`src/rtl/imm_ext_pipe.sv`:
```
// imm_ext_pipe: immediate extender behind a 2-entry skid buffer.
//
// The extension is computed combinationally from IN_DATA/IN_OP and captured
// into the output register (or the skid register) when a request is accepted.
// A request accepted while the buffer is empty appears one cycle later.
//
// Modes: 0 zero-extend, 1 sign-extend, 2 upper-load, 3 see below.
// Optional feature macro IMM_BRANCH_SHIFT_EN:
//   defined   -> mode 3 is the branch offset (sign-extend, shift left by 2)
//   undefined -> mode 3 yields OUT_DATA = 0 with OUT_ERR = 1
//
// Ports:
//   CLK        sole clock, rising edge
//   RST        synchronous active-high reset
//   IN_VALID   request valid
//   IN_DATA    immediate value, IN_W bits
//   IN_OP      extension mode, 2 bits
//   IN_READY   block can accept a request (registered)
//   OUT_VALID  OUT_DATA/OUT_ERR valid (registered)
//   OUT_DATA   extended result, OUT_W bits (registered)
//   OUT_ERR    result came from an unsupported mode (registered)
//   OUT_READY  downstream accepts the result
module imm_ext_pipe #(
  parameter int unsigned IN_W  = 16,
  parameter int unsigned OUT_W = 32
) (
  input  logic             CLK,
  input  logic             RST,
  input  logic             IN_VALID,
  input  logic [IN_W-1:0]  IN_DATA,
  input  logic [1:0]       IN_OP,
  output logic             IN_READY,
  output logic             OUT_VALID,
  output logic [OUT_W-1:0] OUT_DATA,
  output logic             OUT_ERR,
  input  logic             OUT_READY
);

  localparam int unsigned PAD_W = OUT_W - IN_W;

  typedef enum logic [1:0] {
    ST_EMPTY = 2'd0,
    ST_ONE   = 2'd1,
    ST_TWO   = 2'd2
  } state_e;

  state_e             state_q;
  logic               ready_q;
  logic               valid_q;
  logic [OUT_W-1:0]   out_data_q;
  logic               out_err_q;
  logic [OUT_W-1:0]   skid_data_q;
  logic               skid_err_q;

  logic [OUT_W-1:0]   sext;
  logic [OUT_W-1:0]   ext_data_d;
  logic               ext_err_d;
  logic               accept;
  logic               consume;

  // Handshake events use the registered ready/valid seen by the neighbours.
  assign accept  = IN_VALID && ready_q;
  assign consume = valid_q && OUT_READY;

  // Extension: bit replication and placement only.
  always_comb begin
    sext       = {{PAD_W{IN_DATA[IN_W-1]}}, IN_DATA};
    ext_data_d = '0;
    ext_err_d  = 1'b0;
    case (IN_OP)
      2'd0:    ext_data_d = {{PAD_W{1'b0}}, IN_DATA};
      2'd1:    ext_data_d = sext;
      2'd2:    ext_data_d = {IN_DATA, {PAD_W{1'b0}}};
      default: begin
`ifdef IMM_BRANCH_SHIFT_EN
        ext_data_d = {sext[OUT_W-3:0], 2'b00};
        ext_err_d  = 1'b0;
`else
        ext_data_d = '0;
        ext_err_d  = 1'b1;
`endif
      end
    endcase
  end

  // Skid-buffer FSM; the head entry lives in out_*_q, the second in skid_*_q.
  always_ff @(posedge CLK) begin
    if (RST) begin
      state_q     <= ST_EMPTY;
      ready_q     <= 1'b1;
      valid_q     <= 1'b0;
      out_data_q  <= '0;
      out_err_q   <= 1'b0;
      skid_data_q <= '0;
      skid_err_q  <= 1'b0;
    end else begin
      case (state_q)
        ST_EMPTY: begin
          if (accept) begin
            out_data_q <= ext_data_d;
            out_err_q  <= ext_err_d;
            valid_q    <= 1'b1;
            state_q    <= ST_ONE;
          end
        end
        ST_ONE: begin
          case ({accept, consume})
            2'b10: begin
              // Head is stalled: park the new entry behind it.
              skid_data_q <= ext_data_d;
              skid_err_q  <= ext_err_d;
              ready_q     <= 1'b0;
              state_q     <= ST_TWO;
            end
            2'b01: begin
              valid_q <= 1'b0;
              state_q <= ST_EMPTY;
            end
            2'b11: begin
              // Head leaves as the new entry arrives.
              out_data_q <= ext_data_d;
              out_err_q  <= ext_err_d;
            end
            default: ;
          endcase
        end
        ST_TWO: begin
          if (consume) begin
            out_data_q <= skid_data_q;
            out_err_q  <= skid_err_q;
            ready_q    <= 1'b1;
            state_q    <= ST_ONE;
          end
        end
        default: begin
          state_q <= ST_EMPTY;
          ready_q <= 1'b1;
          valid_q <= 1'b0;
        end
      endcase
    end
  end

  assign IN_READY  = ready_q;
  assign OUT_VALID = valid_q;
  assign OUT_DATA  = out_data_q;
  assign OUT_ERR   = out_err_q;

endmodule

```
`config.mk`:
```
export PLATFORM = asap7
export DESIGN_NAME = imm_ext_pipe
export DESIGN_NICKNAME = d
export VERILOG_FILES = /design/src/rtl/imm_ext_pipe.sv
export SDC_FILE = /design/constraint.sdc
export NUM_CORES = 1
export LEC_CHECK = 0
export BUFFER_PORTS_ARGS = -buffer_cell BUFx2_ASAP7_75t_R
export CAP_MARGIN = 20
export CORE_ASPECT_RATIO = 0.5
export CORE_MARGIN = 1.2
export CORE_UTILIZATION = 50
export CORNER = TC
export CTS_CLUSTER_DIAMETER = 15
export DETAILED_ROUTE_END_ITERATION = 16
export PLACE_DENSITY = 0.82
export SLEW_MARGIN = 20
export SYNTH_ARGS = -nofsm -noshare
export SYNTH_HDL_FRONTEND = slang
export SYNTH_SLANG_ARGS = --single-unit
```
`constraint.sdc`:
```
# times in ps, capacitances in fF
create_clock -name CLK -period 230 [get_ports CLK]
set_input_delay 0 -clock CLK [delete_from_list [all_inputs] [get_ports CLK]]
set_output_delay 0 -clock CLK [all_outputs]
set_load 5 [all_outputs]
```
==> metrics.json, run 1 <==
{
  "ff2ff_path_depth": {"value": 5},
  "synthAdderAreaFrac": {"value": 0, "unit": "%"},
  "violated_checks": {"value": "negative setup slack"},
  "detail_route.drc_violations": {"value": 0},
  "layout.cells.most_common": {"value": "BUFx2_ASAP7_75t_R"},
  "floorplan.initialDensity": {"value": 53.2, "unit": "%"},
  "maximum_clock_insertion_buffer_count": {"value": 2},
  "area.growth.synth_to_final": {"value": 21.0, "unit": "%"},
  "r2r_end": {"value": "skid_data_q[26]"},
  "power.net_switching": {"value": 0.331, "unit": "mW"},
  "max_cap_viol_count": {"value": 0},
  "final_critical_path_share_of_the_clock_period": {"value": 103, "unit": "%"},
  "crit_slowest_cell": {"value": "DFFHQNx1_ASAP7_75t_R"},
  "number_of_top_level_design_ports": {"value": 57},
  "synth_top_flop_cell": {"value": "DFFHQNx1_ASAP7_75t_R"},
  "swShare": {"value": 30.3, "unit": "%"},
  "synth-compound-area-share": {"value": 27.2, "unit": "%"},
  "design.die.area": {"value": 170, "unit": "um^2"},
  "worstHoldPathType": {"value": "primary input to register"},
  "num_vias": {"value": 4737},
  "height_of_the_die": {"value": 9.83, "unit": "um"},
  "finalCriticalPeriod": {"value": 237, "unit": "ps"},
  "cell_internal_pwr": {"value": 0.763, "unit": "mW"},
  "worst_vdd_drop": {"value": 0.00555, "unit": "V"},
  "power.share.combinational": {"value": 29.0, "unit": "%"},
  "worstPathCellList": {"value": "NAND2x1 -> AO211x2 -> BUFx6f -> OR4x1 -> OA211x2"},
  "cp_data_required_time": {"value": 288, "unit": "ps"},
  "root_buffer": {"value": "BUFx4_ASAP7_75t_R"},
  "timing.final.hold_violations": {"value": 0},
  "synth.net_count": {"value": 454},
  "slew-limit-headroom": {"value": 48.1, "unit": "%"},
  "seq_power_share": {"value": 40.1, "unit": "%"},
  "drt_first_pass_iters": {"value": 3},
  "place_hpwl": {"value": 816, "unit": "um"},
  "clock_sink_count": {"value": 70},
  "power.density_cell_area": {"value": 16400, "unit": "nW/um^2"},
  "critPathMaxFanout": {"value": 10},
  "wl_per_cell": {"value": 2.26, "unit": "um"},
  "tritoncts": {"value": "built"},
  "syn-cell-area": {"value": 55.3, "unit": "um^2"},
  "maximum_number_of_pins_on_one_net_before_global_route_repair": {"value": 55},
  "worstPathArrival": {"value": 295, "unit": "ps"},
  "die_wd": {"value": 17.3, "unit": "um"},
  "pre_cts_ws": {"value": -10.3, "unit": "ps"},
  "worst-r2r-setup-slack": {"value": -7, "unit": "ps"},
  "nature_of_the_critical_path_endpoint": {"value": "register"},
  "timing.hold.worst_path_depth": {"value": 5},
  "power.leakage": {"value": 61.0, "unit": "nW"},
  "insertedDiodeCount": {"value": 0},
  "fin_tns_setup": {"value": -187, "unit": "ps"},
  "yosysWarningCount": {"value": 1},
  "sequential_share_of_the_synthesized_area": {"value": 36.9, "unit": "%"},
  "placement_rows": {"value": 26},
  "path_class": {"value": "register to register"},
  "fraction_of_final_layout_cells_with_drive_strength_greater_than_1": {"value": 40.7, "unit": "%"},
  "dp_cells": {"value": 526},
  "worstHoldEndpoint": {"value": "skid_data_q[14]"},
  "m3_length": {"value": 601, "unit": "um"},
  "status": {"value": "finished with violations"},
  "synth_simple_gate_area_share": {"value": 24.2, "unit": "%"},
  "wirelength_m2": {"value": 485, "unit": "um"},
  "transition_time_at_the_pin_with_the_least_slew_margin": {"value": 166, "unit": "ps"},
  "worst_slack": {"value": -6.92, "unit": "ps"},
  "detail-route-antenna-nets": {"value": 0},
  "layout.cells.most_common_list": {"value": "BUFx2_ASAP7_75t_R (93), DFFHQNx1_ASAP7_75t_R (70), OR3x1_ASAP7_75t_R (51)"},
  "r2r_start": {"value": "state_q[1]"},
  "crit_path_start_kind": {"value": "register"},
  "clk_pin_slew_worst_paths": {"value": 23, "unit": "ps"},
  "worst_hold_startpoint": {"value": "IN_DATA[14]"},
  "later_pin_clock_latency_in_the_skew_report": {"value": 63, "unit": "ps"},
  "nNetsFinal": {"value": 552},
  "synth-xor-area-share": {"value": 0.290, "unit": "%"},
  "synth-async-reset-ratio": {"value": 0, "unit": "%"},
  "drt-total-wl": {"value": 1330, "unit": "um"},
  "avgSynthCellArea": {"value": 0.128, "unit": "um^2"},
  "track_usage": {"value": 9.24, "unit": "%"},
  "worst_hold_slack": {"value": 3.99, "unit": "ps"},
  "setup_violations": {"value": 59},
  "floorplan.core_area": {"value": 104, "unit": "um^2"},
  "cts_inserted_buffers": {"value": 9},
  "synth.ff_latch_count": {"value": 70},
  "detailedRoute.firstIterationViolations": {"value": 158},
  "slowest_delay": {"value": 72, "unit": "ps"},
  "routability_congestion_estimate": {"value": 0.545},
  "grt_pass1_vias": {"value": 4099},
  "grt_setup_unrepaired": {"value": "yes"},
  "grt_first_pass_wirelength": {"value": 2050, "unit": "um"},
  "instances_no_fill": {"value": 587},
  "maximum_level_of_the_cts_h_tree": {"value": 3},
  "timing.clock.skew": {"value": 3.54, "unit": "ps"},
  "clockPowerShare": {"value": 31.0, "unit": "%"},
  "m4_wirelength": {"value": 165, "unit": "um"},
  "globalRoute.totalOverflow": {"value": 0},
  "synth_comb_area_leader": {"value": "compound AO/OA/AOI/OAI gates"},
  "port_buffers": {"value": 56},
  "max_fclk": {"value": 4.22, "unit": "GHz"},
  "synthesis.instances": {"value": 432},
  "synth.distinct_cells": {"value": 29},
  "via_density": {"value": 8.07},
  "final-max-slew-violation-count": {"value": 0}
}
power groups by stage:
stage          registers [mW]  logic [mW]  clock network, mW
6_report                0.438       0.317              0.339
5_1_grt                 0.440       0.330              0.349
4_1_cts                 0.438       0.310              0.340
3_5_place_dp            0.454       0.294                  0
3_3_place_gp            0.454       0.292                  0
2_1_floorplan           0.452       0.243                  0
how the worst max path moves through the flow:
stage                     cells past startpoint         endpoint       start  slack [ps]
after global placement                        5     OUT_DATA[11]  state_q[1]          -6
after detailed placement                      4     OUT_DATA[18]  state_q[1]         -10
after CTS                                     4     OUT_DATA[29]  state_q[1]          -2
final                                         5  skid_data_q[26]  state_q[1]          -7
after global routing                          5   skid_data_q[2]  state_q[1]         -11
after floorplan                               5  skid_data_q[28]   OUT_VALID         -11
metal layers:
layer	part of all wire [%]	track usage, %
M7	0	0
M3	45	16.9
M6	0	0
M5	5.6	3.57
M4	12	2.76
M2	37	21.9
critical path, delay by kind of cell, from the launching register on:
kind / cells / cell delay, ps
compound gates: 2 / 76
flops: 1 / 72
simple gates: 2 / 53
buf+inv: 1 / 28
registers in the layout, indices dropped and copies added, names as in the netlist:
name and count:
OUT_ERR 1, OUT_DATA 32, skid_err_q 1, OUT_VALID 1
IN_READY 1, state_q 2, skid_data_q 32
cells in the mapped netlist, drive strengths merged, types with 5 or more instances:
| master | count | area (um^2) |
|---|---|---|
| OA211 | 15 | 1.75 |
| NOR2 | 16 | 1.46 |
| BUF | 44 | 3.65 |
| AO21 | 5 | 0.437 |
| AND4 | 20 | 2.04 |
| AO32 | 15 | 1.75 |
| NAND2 | 19 | 1.66 |
| AND3 | 17 | 1.50 |
| OR4 | 18 | 1.84 |
| OA21 | 39 | 3.98 |
| DFFHQN | 70 | 20.4 |
| OR3 | 51 | 4.46 |
| AOI211 | 36 | 6.30 |
| INV | 57 | 2.62 |
final cells by class:
| class | count | area, um^2 |
|---|---|---|
| Sequential cell | 70 | 20.4 |
| Inverter | 57 | 2.64 |
| Clock buffer | 14 | 2.32 |
| Tap cell | 52 | 1.52 |
| Clock inverter | 2 | 0.146 |
| Timing Repair Buffer | 130 | 10.7 |
| Multi-Input combinational cell | 262 | 29.2 |
| Fill cell | 475 | 37.0 |
per-stage QoR:
stage	util [%]	total power, mW	cell area [um^2]
2_1_floorplan	-	0.695	55.8
3_5_place_dp	58.4	0.748	60.7
5_1_grt	64.4	1.12	66.8
6_report	64.4	1.09	66.8
3_3_place_gp	58.4	0.746	60.7
4_1_cts	64.0	1.09	66.4
kinds of logic (layout without fill, tap and decap cells):
group	count (synthesis)	in the layout
XOR/XNOR	1	1
AO/OA/AOI/OAI	115	116
AND/OR/NAND/NOR	145	145
buffers and inverters	101	203
flip-flops	70	70
timing repair:
| action | in CTS | in global routing |
|---|---|---|
| endpoints found under the setup margin | 57 | 67 |
| pin swaps | 5 | 21 |
| hold endpoints to repair | 39 | 0 |
| gates resized for setup | 3 | 4 |
| gates cloned | 1 | 0 |
| hold buffers | 37 | 0 |
| setup buffers | 4 | 3 |
Power figures use the tool's default switching activity.
==> run 2: changes to the inputs <==
- GPL_TIMING_DRIVEN: not set -> 0
- PLACE_DENSITY: 0.82 -> 0.79
- clock period: 230 -> 255 ps (I/O delays scaled with it)
==> run 2 against run 1 <==
Largest power group unchanged. First-iteration DRC count down 27%. Die area did not move. Cell count up 3.4%. The run now ends clean. Critical path type unchanged. Global-route usage decreased by 0.063 points.
==> metrics.json, run 2 (same netlist as run 1, synthesis figures left out) <==
{
  "wirelength_m2": {"value": 493, "unit": "um"},
  "crit_path_start_kind": {"value": "register"},
  "place_hpwl": {"value": 896, "unit": "um"},
  "number_of_top_level_design_ports": {"value": 57},
  "fillerInstances": {"value": 525},
  "seq_power_share": {"value": 41.5, "unit": "%"},
  "height_of_the_die": {"value": 9.83, "unit": "um"},
  "fin_tns_setup": {"value": 0, "unit": "ps"},
  "grt_pass1_vias": {"value": 4095},
  "multi_input_gate_area": {"value": 28.6, "unit": "um^2"},
  "floorplan.core_area": {"value": 104, "unit": "um^2"},
  "design.die.area": {"value": 170, "unit": "um^2"},
  "routability_congestion_estimate": {"value": 0.585},
  "m4_wirelength": {"value": 169, "unit": "um"},
  "tritoncts": {"value": "built"},
  "power.net_switching": {"value": 0.305, "unit": "mW"},
  "fraction_of_final_layout_cells_with_drive_strength_greater_than_1": {"value": 42.7, "unit": "%"},
  "via_density": {"value": 7.51},
  "later_pin_clock_latency_in_the_skew_report": {"value": 65, "unit": "ps"},
  "timing.clock.skew": {"value": 5.02, "unit": "ps"},
  "power.density_cell_area": {"value": 14200, "unit": "nW/um^2"},
  "worstHoldPathType": {"value": "primary input to register"},
  "critical-path-top-cell-by-count": {"value": "BUFx6f_ASAP7_75t_R"},
  "placed_cell_area": {"value": 60.7, "unit": "um^2"},
  "maximum_level_of_the_cts_h_tree": {"value": 3},
  "track_usage": {"value": 9.17, "unit": "%"},
  "worstPathCellList": {"value": "BUFx6f -> NAND2x2 -> AO211x2 -> BUFx6f -> OR4x1 -> OA211x2"},
  "top_signal_layer_used": {"value": "M5"},
  "grt_first_pass_wirelength": {"value": 2010, "unit": "um"},
  "final_critical_path_share_of_the_clock_period": {"value": 98.2, "unit": "%"},
  "layout.cells.most_common_list": {"value": "BUFx2_ASAP7_75t_R (131), DFFHQNx1_ASAP7_75t_R (69), OR3x1_ASAP7_75t_R (51)"},
  "finalCriticalPeriod": {"value": 250, "unit": "ps"},
  "m3_length": {"value": 575, "unit": "um"},
  "final-max-slew-violation-count": {"value": 0},
  "worst_hold_slack": {"value": 3.22, "unit": "ps"},
  "nature_of_the_critical_path_endpoint": {"value": "register"},
  "worst-path-buf-inv": {"value": 2},
  "max_fclk": {"value": 3.99, "unit": "GHz"},
  "ff_latch_area": {"value": 20.4, "unit": "um^2"},
  "nNetsFinal": {"value": 572},
  "swShare": {"value": 32.0, "unit": "%"},
  "detail_route.drc_violations": {"value": 0},
  "status": {"value": "completed"},
  "layout.cells.most_common": {"value": "BUFx2_ASAP7_75t_R"},
  "finish.instance_area": {"value": 67.3, "unit": "um^2"},
  "critPathMaxFanout": {"value": 10},
  "dp_cells": {"value": 538},
  "globalRoute.totalOverflow": {"value": 0},
  "cp_top_family": {"value": "compound AO/OA/AOI/OAI gates"},
  "drt-total-wl": {"value": 1290, "unit": "um"},
  "maximum_clock_insertion_buffer_count": {"value": 2},
  "floorplan.initialDensity": {"value": 53.2, "unit": "%"},
  "grt_setup_unrepaired": {"value": "no"},
  "area.growth.synth_to_final": {"value": 21.8, "unit": "%"},
  "detailedRoute.firstIterationViolations": {"value": 115},
  "slowest_delay": {"value": 65, "unit": "ps"},
  "setup_violations": {"value": 0},
  "power.total": {"value": 0.955, "unit": "mW"},
  "instances_no_fill": {"value": 607},
  "crit_slowest_cell": {"value": "DFFHQNx1_ASAP7_75t_R"},
  "die_wd": {"value": 17.3, "unit": "um"},
  "clock_sink_count": {"value": 70},
  "worstPathArrival": {"value": 309, "unit": "ps"},
  "detail-route-antenna-nets": {"value": 0},
  "placement_rows": {"value": 26},
  "clockPowerShare": {"value": 28.5, "unit": "%"},
  "num_vias": {"value": 4559},
  "cp_data_required_time": {"value": 314, "unit": "ps"},
  "wl_per_cell": {"value": 2.13, "unit": "um"},
  "root_buffer": {"value": "BUFx4_ASAP7_75t_R"},
  "path_class": {"value": "register to register"},
  "maximum_number_of_pins_on_one_net_before_global_route_repair": {"value": 14},
  "timing.final.hold_violations": {"value": 0},
  "insertedDiodeCount": {"value": 0},
  "power.leakage": {"value": 60.9, "unit": "nW"},
  "cell_internal_pwr": {"value": 0.649, "unit": "mW"},
  "max_cap_viol_count": {"value": 0},
  "cts_inserted_buffers": {"value": 9},
  "power.share.combinational": {"value": 30.0, "unit": "%"},
  "worst_vdd_drop": {"value": 0.00446, "unit": "V"},
  "drt_first_pass_iters": {"value": 4},
  "port_buffers": {"value": 54},
  "clk_pin_slew_worst_paths": {"value": 25, "unit": "ps"},
  "transition_time_at_the_pin_with_the_least_slew_margin": {"value": 61.2, "unit": "ps"},
  "slew-limit-headroom": {"value": 80.9, "unit": "%"}
}
[run 2: power by group through the flow]
stage	sequential, mW	clock, mW	combinational, mW
global route	0.398	0.284	0.299
floorplan	0.408	0	0.213
finish	0.396	0.272	0.286
CTS	0.396	0.274	0.279
detailed placement	0.410	0	0.263
global placement	0.410	0	0.262
[run 2: worst paths after layout]
check	slack, ps	endpoint	startpoint	cells after the start
min reg2reg	67	skid_data_q[6]	skid_data_q[6]	2
min	3	skid_data_q[7]	IN_DATA[7]	5
max reg2reg	5	skid_data_q[27]	state_q[1]	6
max	5	skid_data_q[27]	state_q[1]	6
[run 2: metrics by stage]
| step | utilization [%] | setup WS (ps) |
|---|---|---|
| detailed placement | 58.5 | -12.6 |
| finish | 64.8 | 4.57 |
| CTS | 64.1 | 1.53 |
| global placement | 58.5 | -13.4 |
| floorplan | - | 6.72 |
| global route | 64.8 | 0.395 |
[run 2: repair_timing]
action,in CTS,in global routing
resized for setup,2,15
pin swaps,0,1
endpoints found under the setup margin,11,47
hold endpoints to repair,43,0
hold buffers,49,0
setup buffers,1,3
[run 2: per-layer routing]
layer / vias up / track usage [%]
M1: 1784 / -
M2: 2368 / 22.0
M3: 349 / 16.7
M4: 58 / 3.12
M5: 0 / 3.01
M6: 0 / 0
M7: - / 0
[run 2: worst reg2reg max path, stage delays in order, from the launching register on]
cell,delay (ps)
DFFHQNx1_ASAP7_75t_R,65
BUFx6f_ASAP7_75t_R,28
NAND2x2_ASAP7_75t_R,13
AO211x2_ASAP7_75t_R,36
BUFx6f_ASAP7_75t_R,30
OR4x1_ASAP7_75t_R,36
OA211x2_ASAP7_75t_R,36
[run 2: layout make-up]
type	instances	share of cell area, %
clock buffer	12	2.62
clock inverter	4	0.585
multi-input combinational	261	42.5
buffer	44	6.02
tap	52	2.25
sequential	70	30.3
inverter	57	3.90
timing repair buffer	107	11.8
